<file path="src/rtl/alu_md_if.sv">
// Execute-stage request/result bundle between the pipeline and alu_md.
interface alu_md_if #(
    parameter int WIDTH = 32
);
    logic             valid_i;
    logic [4:0]       op_i;
    logic             sign_i;
    logic [WIDTH-1:0] din0;
    logic [WIDTH-1:0] din1;
    logic             flush_i;
    logic             ready_o;
    logic             busy_o;
    logic             valid_o;
    logic [WIDTH-1:0] result_o;
    logic             zero_o;
    logic             overflow_o;
    logic [WIDTH-1:0] hi_o;
    logic [WIDTH-1:0] lo_o;

    modport master (
        output valid_i, op_i, sign_i, din0, din1, flush_i,
        input  ready_o, busy_o, valid_o, result_o, zero_o, overflow_o, hi_o, lo_o
    );

    modport slave (
        input  valid_i, op_i, sign_i, din0, din1, flush_i,
        output ready_o, busy_o, valid_o, result_o, zero_o, overflow_o, hi_o, lo_o
    );
endinterface

</file>
<file path="src/rtl/alu_md.sv">
// Execute-stage ALU with registered single-cycle ops and an iterative
// shift-add multiplier / restoring divider that owns HI/LO.
module alu_md #(
    parameter int WIDTH = 32
) (
    input logic   clk,
    input logic   rst_n,
    alu_md_if.slave bus
);
    localparam int SHW = $clog2(WIDTH);
    localparam int HW  = WIDTH / 2;
    localparam logic [SHW-1:0] CntLast = SHW'(WIDTH - 1);

    localparam logic [4:0] OpAdd  = 5'd0;
    localparam logic [4:0] OpSub  = 5'd1;
    localparam logic [4:0] OpOr   = 5'd2;
    localparam logic [4:0] OpAnd  = 5'd3;
    localparam logic [4:0] OpXor  = 5'd4;
    localparam logic [4:0] OpNor  = 5'd5;
    localparam logic [4:0] OpLui  = 5'd6;
    localparam logic [4:0] OpSlt  = 5'd7;
    localparam logic [4:0] OpSll  = 5'd8;
    localparam logic [4:0] OpSrl  = 5'd9;
    localparam logic [4:0] OpSra  = 5'd10;
    localparam logic [4:0] OpMult = 5'd11;
    localparam logic [4:0] OpDiv  = 5'd12;
    localparam logic [4:0] OpMthi = 5'd13;
    localparam logic [4:0] OpMtlo = 5'd14;
    localparam logic [4:0] OpMfhi = 5'd15;
    localparam logic [4:0] OpMflo = 5'd16;

    typedef enum logic [1:0] {StIdle, StIter, StFix} state_e;

    state_e             r_state, w_state_d;
    logic [SHW-1:0]     r_cnt, w_cnt_d;
    logic [WIDTH-1:0]   r_result, w_result_d;
    logic               r_valid, w_valid_d;
    logic               r_zero, w_zero_d;
    logic               r_ovf, w_ovf_d;
    logic [WIDTH-1:0]   r_hi, w_hi_d;
    logic [WIDTH-1:0]   r_lo, w_lo_d;
    // MULT: r_acc = product, r_a = shifted multiplicand, r_b = remaining multiplier.
    // DIV:  r_acc = {remainder, dividend/quotient}, r_b = divisor.
    logic [2*WIDTH-1:0] r_acc, w_acc_d;
    logic [2*WIDTH-1:0] r_a, w_a_d;
    logic [WIDTH-1:0]   r_b, w_b_d;
    logic [WIDTH-1:0]   r_op0, w_op0_d;
    logic               r_is_div, w_is_div_d;
    logic               r_neg_q, w_neg_q_d;
    logic               r_neg_r, w_neg_r_d;
    logic               r_dz, w_dz_d;

    logic               w_accept;
    logic               w_is_md;
    logic [WIDTH:0]     w_sum;
    logic [WIDTH:0]     w_diff;
    logic               w_lt;
    logic [SHW-1:0]     w_sh;
    logic [WIDTH-1:0]   w_alu_res;
    logic               w_alu_ovf;
    logic               w_alu_zero;
    logic               w_neg0;
    logic               w_neg1;
    logic [WIDTH-1:0]   w_mag0;
    logic [WIDTH-1:0]   w_mag1;
    logic [WIDTH:0]     w_rem_sh;
    logic [WIDTH:0]     w_trial;
    logic [2*WIDTH-1:0] w_prod;
    logic [WIDTH-1:0]   w_quo;
    logic [WIDTH-1:0]   w_rem;

    assign w_accept = bus.valid_i & (r_state == StIdle) & ~bus.flush_i;
    assign w_is_md  = (bus.op_i == OpMult) || (bus.op_i == OpDiv);
    assign w_sh     = bus.din0[SHW-1:0];

    // Operand magnitudes for the iterative engine; signed fix-up happens in FIX.
    assign w_neg0 = bus.sign_i & bus.din0[WIDTH-1];
    assign w_neg1 = bus.sign_i & bus.din1[WIDTH-1];
    assign w_mag0 = w_neg0 ? (~bus.din0) + 1'b1 : bus.din0;
    assign w_mag1 = w_neg1 ? (~bus.din1) + 1'b1 : bus.din1;

    // One restoring-division step: shift in next dividend bit, try subtract.
    assign w_rem_sh = {r_acc[2*WIDTH-1:WIDTH], r_acc[WIDTH-1]};
    assign w_trial  = w_rem_sh - {1'b0, r_b};

    // Sign fix-up of the magnitude results.
    assign w_prod = r_neg_q ? (~r_acc) + 1'b1 : r_acc;
    assign w_quo  = r_neg_q ? (~r_acc[WIDTH-1:0]) + 1'b1 : r_acc[WIDTH-1:0];
    assign w_rem  = r_neg_r ? (~r_acc[2*WIDTH-1:WIDTH]) + 1'b1 : r_acc[2*WIDTH-1:WIDTH];

    // Single-cycle ALU result and flags.
    always_comb begin
        w_sum      = {1'b0, bus.din0} + {1'b0, bus.din1};
        w_diff     = {1'b0, bus.din0} - {1'b0, bus.din1};
        w_lt       = bus.sign_i ? ($signed(bus.din0) < $signed(bus.din1))
                                : (bus.din0 < bus.din1);
        w_alu_res  = '0;
        w_alu_ovf  = 1'b0;
        w_alu_zero = (bus.op_i <= OpMflo) ? (bus.din0 == bus.din1) : 1'b0;
        case (bus.op_i)
            OpAdd: begin
                w_alu_res = w_sum[WIDTH-1:0];
                w_alu_ovf = bus.sign_i ? ((bus.din0[WIDTH-1] == bus.din1[WIDTH-1]) &&
                                          (w_sum[WIDTH-1] != bus.din0[WIDTH-1]))
                                       : w_sum[WIDTH];
            end
            OpSub: begin
                w_alu_res = w_diff[WIDTH-1:0];
                w_alu_ovf = bus.sign_i ? ((bus.din0[WIDTH-1] != bus.din1[WIDTH-1]) &&
                                          (w_diff[WIDTH-1] != bus.din0[WIDTH-1]))
                                       : w_diff[WIDTH];
            end
            OpOr:   w_alu_res = bus.din0 | bus.din1;
            OpAnd:  w_alu_res = bus.din0 & bus.din1;
            OpXor:  w_alu_res = bus.din0 ^ bus.din1;
            OpNor:  w_alu_res = ~(bus.din0 | bus.din1);
            OpLui:  w_alu_res = {bus.din1[HW-1:0], {HW{1'b0}}};
            OpSlt:  w_alu_res = {{(WIDTH-1){1'b0}}, w_lt};
            OpSll:  w_alu_res = bus.din1 << w_sh;
            OpSrl:  w_alu_res = bus.din1 >> w_sh;
            OpSra:  w_alu_res = $unsigned($signed(bus.din1) >>> w_sh);
            OpMthi: w_alu_res = bus.din0;
            OpMtlo: w_alu_res = bus.din0;
            OpMfhi: w_alu_res = r_hi;
            OpMflo: w_alu_res = r_lo;
            default: w_alu_res = '0;
        endcase
    end

    // Control FSM next state plus datapath/output next values.
    always_comb begin
        w_state_d  = r_state;
        w_cnt_d    = r_cnt;
        w_valid_d  = 1'b0;
        w_result_d = r_result;
        w_zero_d   = r_zero;
        w_ovf_d    = r_ovf;
        w_hi_d     = r_hi;
        w_lo_d     = r_lo;
        w_acc_d    = r_acc;
        w_a_d      = r_a;
        w_b_d      = r_b;
        w_op0_d    = r_op0;
        w_is_div_d = r_is_div;
        w_neg_q_d  = r_neg_q;
        w_neg_r_d  = r_neg_r;
        w_dz_d     = r_dz;
        case (r_state)
            StIdle: begin
                if (w_accept) begin
                    if (w_is_md) begin
                        w_state_d  = StIter;
                        w_cnt_d    = '0;
                        w_zero_d   = 1'b0;
                        w_is_div_d = (bus.op_i == OpDiv);
                        w_b_d      = w_mag1;
                        w_op0_d    = bus.din0;
                        w_dz_d     = (bus.din1 == '0);
                        w_neg_q_d  = w_neg0 ^ w_neg1;
                        w_neg_r_d  = w_neg0;
                        if (bus.op_i == OpDiv) begin
                            w_acc_d = {{WIDTH{1'b0}}, w_mag0};
                            w_a_d   = '0;
                        end else begin
                            w_acc_d = '0;
                            w_a_d   = {{WIDTH{1'b0}}, w_mag0};
                        end
                    end else begin
                        w_valid_d  = 1'b1;
                        w_result_d = w_alu_res;
                        w_ovf_d    = w_alu_ovf;
                        w_zero_d   = w_alu_zero;
                        if (bus.op_i == OpMthi) w_hi_d = bus.din0;
                        if (bus.op_i == OpMtlo) w_lo_d = bus.din0;
                    end
                end
            end
            StIter: begin
                if (bus.flush_i) begin
                    w_state_d = StIdle;
                end else begin
                    if (r_is_div) begin
                        if (!w_trial[WIDTH]) begin
                            w_acc_d = {w_trial[WIDTH-1:0], r_acc[WIDTH-2:0], 1'b1};
                        end else begin
                            w_acc_d = {w_rem_sh[WIDTH-1:0], r_acc[WIDTH-2:0], 1'b0};
                        end
                    end else begin
                        if (r_b[0]) w_acc_d = r_acc + r_a;
                        w_a_d = r_a << 1;
                        w_b_d = r_b >> 1;
                    end
                    w_cnt_d = r_cnt + 1'b1;
                    if (r_cnt == CntLast) w_state_d = StFix;
                end
            end
            StFix: begin
                w_state_d = StIdle;
                if (!bus.flush_i) begin
                    if (!r_is_div) begin
                        w_hi_d = w_prod[2*WIDTH-1:WIDTH];
                        w_lo_d = w_prod[WIDTH-1:0];
                    end else if (r_dz) begin
                        w_hi_d = r_op0;
                        w_lo_d = '1;
                    end else begin
                        w_hi_d = w_rem;
                        w_lo_d = w_quo;
                    end
                    w_result_d = w_lo_d;
                    w_ovf_d    = 1'b0;
                    w_valid_d  = 1'b1;
                end
            end
            default: w_state_d = StIdle;
        endcase
    end

    // State, datapath and output registers.
    always_ff @(posedge clk or negedge rst_n) begin
        if (!rst_n) begin
            r_state  <= StIdle;
            r_cnt    <= '0;
            r_result <= '0;
            r_valid  <= 1'b0;
            r_zero   <= 1'b0;
            r_ovf    <= 1'b0;
            r_hi     <= '0;
            r_lo     <= '0;
            r_acc    <= '0;
            r_a      <= '0;
            r_b      <= '0;
            r_op0    <= '0;
            r_is_div <= 1'b0;
            r_neg_q  <= 1'b0;
            r_neg_r  <= 1'b0;
            r_dz     <= 1'b0;
        end else begin
            r_state  <= w_state_d;
            r_cnt    <= w_cnt_d;
            r_result <= w_result_d;
            r_valid  <= w_valid_d;
            r_zero   <= w_zero_d;
            r_ovf    <= w_ovf_d;
            r_hi     <= w_hi_d;
            r_lo     <= w_lo_d;
            r_acc    <= w_acc_d;
            r_a      <= w_a_d;
            r_b      <= w_b_d;
            r_op0    <= w_op0_d;
            r_is_div <= w_is_div_d;
            r_neg_q  <= w_neg_q_d;
            r_neg_r  <= w_neg_r_d;
            r_dz     <= w_dz_d;
        end
    end

    assign bus.ready_o    = (r_state == StIdle);
    assign bus.busy_o     = (r_state == StIter);
    assign bus.valid_o    = r_valid;
    assign bus.result_o   = r_result;
    assign bus.zero_o     = r_zero;
    assign bus.overflow_o = r_ovf;
    assign bus.hi_o       = r_hi;
    assign bus.lo_o       = r_lo;
endmodule

</file>
<file path="src/flat_wrapper.sv">
// flat-port wrapper written by rule: the top's interface ports become plain ports
module alu_md_flat 
#(
    parameter int WIDTH = 32
)
  (clk, rst_n, bus_valid_i, bus_op_i, bus_sign_i, bus_din0, bus_din1, bus_flush_i, bus_ready_o, bus_busy_o, bus_valid_o, bus_result_o, bus_zero_o, bus_overflow_o, bus_hi_o, bus_lo_o);
  alu_md_if #(.WIDTH(WIDTH)) bus_i ();
  input logic clk;
  input logic rst_n;
  input wire logic [$bits(bus_i.valid_i)-1:0] bus_valid_i;
  input wire logic [$bits(bus_i.op_i)-1:0] bus_op_i;
  input wire logic [$bits(bus_i.sign_i)-1:0] bus_sign_i;
  input wire logic [$bits(bus_i.din0)-1:0] bus_din0;
  input wire logic [$bits(bus_i.din1)-1:0] bus_din1;
  input wire logic [$bits(bus_i.flush_i)-1:0] bus_flush_i;
  output wire logic [$bits(bus_i.ready_o)-1:0] bus_ready_o;
  output wire logic [$bits(bus_i.busy_o)-1:0] bus_busy_o;
  output wire logic [$bits(bus_i.valid_o)-1:0] bus_valid_o;
  output wire logic [$bits(bus_i.result_o)-1:0] bus_result_o;
  output wire logic [$bits(bus_i.zero_o)-1:0] bus_zero_o;
  output wire logic [$bits(bus_i.overflow_o)-1:0] bus_overflow_o;
  output wire logic [$bits(bus_i.hi_o)-1:0] bus_hi_o;
  output wire logic [$bits(bus_i.lo_o)-1:0] bus_lo_o;
  assign bus_i.valid_i = bus_valid_i;
  assign bus_i.op_i = bus_op_i;
  assign bus_i.sign_i = bus_sign_i;
  assign bus_i.din0 = bus_din0;
  assign bus_i.din1 = bus_din1;
  assign bus_i.flush_i = bus_flush_i;
  assign bus_ready_o = bus_i.ready_o;
  assign bus_busy_o = bus_i.busy_o;
  assign bus_valid_o = bus_i.valid_o;
  assign bus_result_o = bus_i.result_o;
  assign bus_zero_o = bus_i.zero_o;
  assign bus_overflow_o = bus_i.overflow_o;
  assign bus_hi_o = bus_i.hi_o;
  assign bus_lo_o = bus_i.lo_o;
  alu_md #(.WIDTH(WIDTH)) u_core (.clk(clk), .rst_n(rst_n), .bus(bus_i));
endmodule
</file>
<file path="config.mk">
export PLATFORM = asap7
export DESIGN_NAME = alu_md_flat
export DESIGN_NICKNAME = d
export VERILOG_FILES = /design/src/rtl/alu_md_if.sv /design/src/rtl/alu_md.sv /design/src/flat_wrapper.sv
export SDC_FILE = /design/constraint.sdc
export NUM_CORES = 2
export LEC_CHECK = 0
export BUFFER_PORTS_ARGS = -buffer_cell BUFx2_ASAP7_75t_R
export CAP_MARGIN = 20
export CORE_ASPECT_RATIO = 1.5
export CORE_MARGIN = 2
export CORE_UTILIZATION = 65
export CORNER = BC
export CTS_BUF_LIST = BUFx4_ASAP7_75t_R BUFx8_ASAP7_75t_R BUFx16f_ASAP7_75t_R
export DETAILED_ROUTE_END_ITERATION = 8
export GPL_TIMING_DRIVEN = 1
export HOLD_SLACK_MARGIN = 15.0
export PLACE_DENSITY = 0.95
export SLEW_MARGIN = 20
export SYNTH_ARGS = -nofsm -noshare
export SYNTH_HDL_FRONTEND = slang
export SYNTH_SLANG_ARGS = --single-unit
</file>
<file path="constraint.sdc">
# times in ps, capacitances in fF
create_clock -name clk -period 825 [get_ports clk]
set_input_delay 41.25 -clock clk [delete_from_list [all_inputs] [get_ports clk]]
set_output_delay 41.25 -clock clk [all_outputs]
set_load 0.5 [all_outputs]
</file>
==> results list <==
- Peak supply drop: 2.40 mV
- Final Instance Count excl. Fillers: 5085
* Final design instance area without fill: 576 µm²
- Overall Power: 3.39 mW
* Final Setup Violations: 0
* Nature of the critical path endpoint: flip-flop
- The tree is rooted in a BUFx8.
- The netlist uses 41 different library cells.
- The floorplan step defined a die boundary enclosing 1120 µm².
* Placed instance area: 565 µm²
- Synthesis produced a netlist whose cell count is 4675.
* Clock tree sinks: 302
* Worst Tran Pin Value: 368 ps
* Fin. Hold Viols: 0
- Layout Area Growth over Synthesis: 2.88%
- The mapped netlist covers 560 µm².
* Clock period minus final worst setup slack: 530 ps
- After detailed routing, the wire length on M2 is 3.92 mm.
- Clk pin slew, worst setup/hold paths: 18 ps
* Share of the cycle needed by the critical path after routing: 0.642
- Endpoint arrival time on the critical path: 594 ps
* Total of buffers placed on input and output ports: 174
- The top cell types in the final layout, fill and taps aside, are AO21x1, AND2x2, INVx1.
- Placed instance count: 5013
- Hold_ws: 16.7 ps
- In the final layout, the share of cells above drive strength 1 is 0.402.
* Critical Path Source Type: flip-flop
* Overall track demand over capacity in global routing: 0.187
- Power per cell area: 5890 nW/µm²
* Vias post-DR: 50402
- Final setup TNS: 0 ps
* Worst clock skew: 7.35 ps
- Peak fanout along the critical path: 32
- The longest clock path from root to sink contains 3 buffers.
- For this run, the number of Yosys warnings is 1.
* Wire length on M4: 3.17 mm
- The die is 39.9 µm tall.
* Drt wl/cell: 3.64 µm
- For this run, the post-layout net count is 4889.
- OpenSTA, run right after detailed placement, puts the worst setup slack at 284 ps.
* Number of violations of the max-capacitance limit: 0
* M3 wire length: 8.73 mm
- The number of max-slew violations in the final report was 45.
* RSZ-0062 raised after global routing: no
* Max-slew headroom: -0.151
- Remaining Overflow, GRT: 0
* Iteration count of the initial detailed-routing pass: 5
- Once layout is complete, the utilization of the core stands at 0.677.
- Horizontal die dimension: 28.0 µm
* Boundary pin count: 175
* Leading cell type in the layout, fill and taps excluded: AO21x1
- Setup slack closes at 295 ps.
* Leak: 374 nW
- The floorplan has 132 rows.
* N_diodes: 0
* Achievable clock frequency: 1890 MHz
- TritonCTS built the clock tree.
* Critical Setup Path Class: flip-flop to flip-flop
- The number of setup buffers added after CTS is 0.
- Total clock buffers created by CTS: 18
- Final Wtd Congestion: 0.768
* Clock latency on the worst-skew pair: 71 ps
- After detailed routing, the number of vias per cell comes to 9.91.
* Share of the yosys chip area belonging to registers: 0.205
* Number of flip-flops and latches in the synthesized netlist: 302
- For this run, design rule violations remaining after detail routing come to 0.
* Required time at the worst-slack endpoint: 889 ps
- Count of routing violations after the opening detailed-route iteration: 2006
- Global-route wire length before repair: 26.1 mm
- The final layout contains routed wiring with a total length of 18.5 mm.
* Largest net degree at the start of global routing: 126
* Status: complete, but fails checks
- Average cell area after synthesis: 0.120 µm²
- Detail Route Antenna Nets: 0
* Violated checks: max-slew violations
- Via count of the first global-routing pass: 43703
* DP Wirelength: 14.2 mm
* Deepest level of the CTS H-tree: 1
- Effective utilization at floorplan: 0.658
- The worst hold path belongs to the class input pin to flip-flop.
* Core box area: 851 µm²
[cells in the mapped netlist]
master / n / area [µm²]
XOR2x2: 114 / 18.3
AO32x1: 47 / 5.48
OR2x2: 165 / 14.4
OA22x2: 34 / 4.96
OR4x1: 43 / 4.39
OAI22x1: 47 / 6.85
AO221x1: 102 / 14.9
MAJx2: 145 / 19.0
AO211x2: 3 / 0.700
AO21x1: 531 / 46.5
AND3x1: 139 / 12.2
OA31x2: 10 / 2.19
NOR3x1: 5 / 0.802
AND2x2: 325 / 28.4
DFFASRHQNx1: 302 / 114
INVx1: 316 / 13.8
AOI22x1: 30 / 4.37
AO222x2: 7 / 1.22
AND5x1: 17 / 1.98
OA33x2: 1 / 0.146
AOI21x1: 156 / 18.2
XNOR2x2: 298 / 47.8
AOI221x1: 7 / 1.43
TIEHIx1: 1 / 0.0437
OA221x2: 3 / 0.700
AOI211x1: 16 / 2.80
XNOR2x1: 3 / 0.525
OA222x2: 15 / 2.62
OA21x2: 285 / 29.1
BUFx2: 434 / 31.6
FAx1: 4 / 0.816
OR3x1: 148 / 12.9
NAND2x1: 233 / 20.4
OA211x2: 245 / 28.6
NAND3x1: 6 / 0.962
NOR2x1: 179 / 15.7
OAI21x1: 127 / 14.8
AND4x1: 73 / 7.45
AO31x2: 8 / 1.87
AO22x1: 28 / 3.67
OR5x1: 23 / 2.68
[state kept, by name (all words and copies together), names as in the netlist]
name and count:
u_core.bus.overflow_o 1, u_core.r_acc 64, u_core.bus.valid_o 1, u_core.r_is_div 1, u_core.r_dz 1, u_core.r_a 64
u_core.r_b 32, u_core.bus.result_o 32, u_core.r_neg_r 1, u_core.bus.lo_o 32, u_core.bus.hi_o 32, u_core.r_op0 32
u_core.r_neg_q 1, u_core.bus.zero_o 1, u_core.r_cnt 5, u_core.r_state 2
[kinds of logic (layout without fill, tap and decap cells)]
group,after synthesis,in the layout,share of synthesized area
XOR/XNOR,415,415,0.119
AND/OR/NAND/NOR,1356,1356,0.218
adder cells (fa/ha/maj),149,149,0.0355
buffers and inverters,750,595,0.0812
flip-flops,302,302,0.205
AO/OA/AOI/OAI,1702,1702,0.341
other,1,302,0.0000781
[worst max-delay path, cell delays in order (launching register included)]
cell,delay [ps]
DFFASRHQNx1,65
NAND2x1,22
INVx1,14
AND3x1,28
AND2x2,56
NOR2x1,75
INVx1,54
BUFx3,40
OAI21x1,49
BUFx3,39
AO21x1,24
AO21x1,17
OA21x2,13
[cell type report]
type | instances | area [µm²]
tie cells | 302 | 13.2
repair buffers | 249 | 19.2
fillers | 3745 | 275
multi-input cells | 3622 | 400
clock buffers | 20 | 5.76
flip-flops and latches | 302 | 114
inverters | 316 | 13.8
clock inverters | 10 | 1.87
well taps | 264 | 7.70
[where the power goes]
group	internal, mW	switching, mW	total [mW]
registers	0.674	0.278	0.953
clock network	0.208	0.228	0.436
logic	1.05	0.955	2.00
total	1.93	1.46	3.39
[what timing repair did]
item                                   in CTS  in global routing
setup endpoints to repair                   0                  0
hold buffers                               41                  1
endpoints found under the hold margin     136                  1
[path summary, 6_finish.rpt]
check	cells after the start	slack [ps]	end	start
min reg2reg	1	39	u_core.bus.hi_o[31]	u_core.bus.hi_o[31]
min in group asynchronous	5	26	u_core.r_acc[10]	rst_n
max in group asynchronous	6	667	u_core.r_b[20]	rst_n
min	3	17	u_core.r_op0[11]	bus_din0[11]
max reg2reg	12	295	u_core.bus.hi_o[8]	u_core.r_state[1]
max	12	295	u_core.bus.hi_o[8]	u_core.r_state[1]
[layer usage]
layer / global-route usage / up-vias / part of all wire
M7: 0.00946 / - / 0.0061
M6: 0.000381 / 22 / 0.0030
M5: 0.147 / 93 / 0.14
M4: 0.0604 / 1499 / 0.17
M3: 0.386 / 6559 / 0.47
M2: 0.320 / 25685 / 0.21
M1: - / 16544 / -
(Power assumes the default switching activity.)
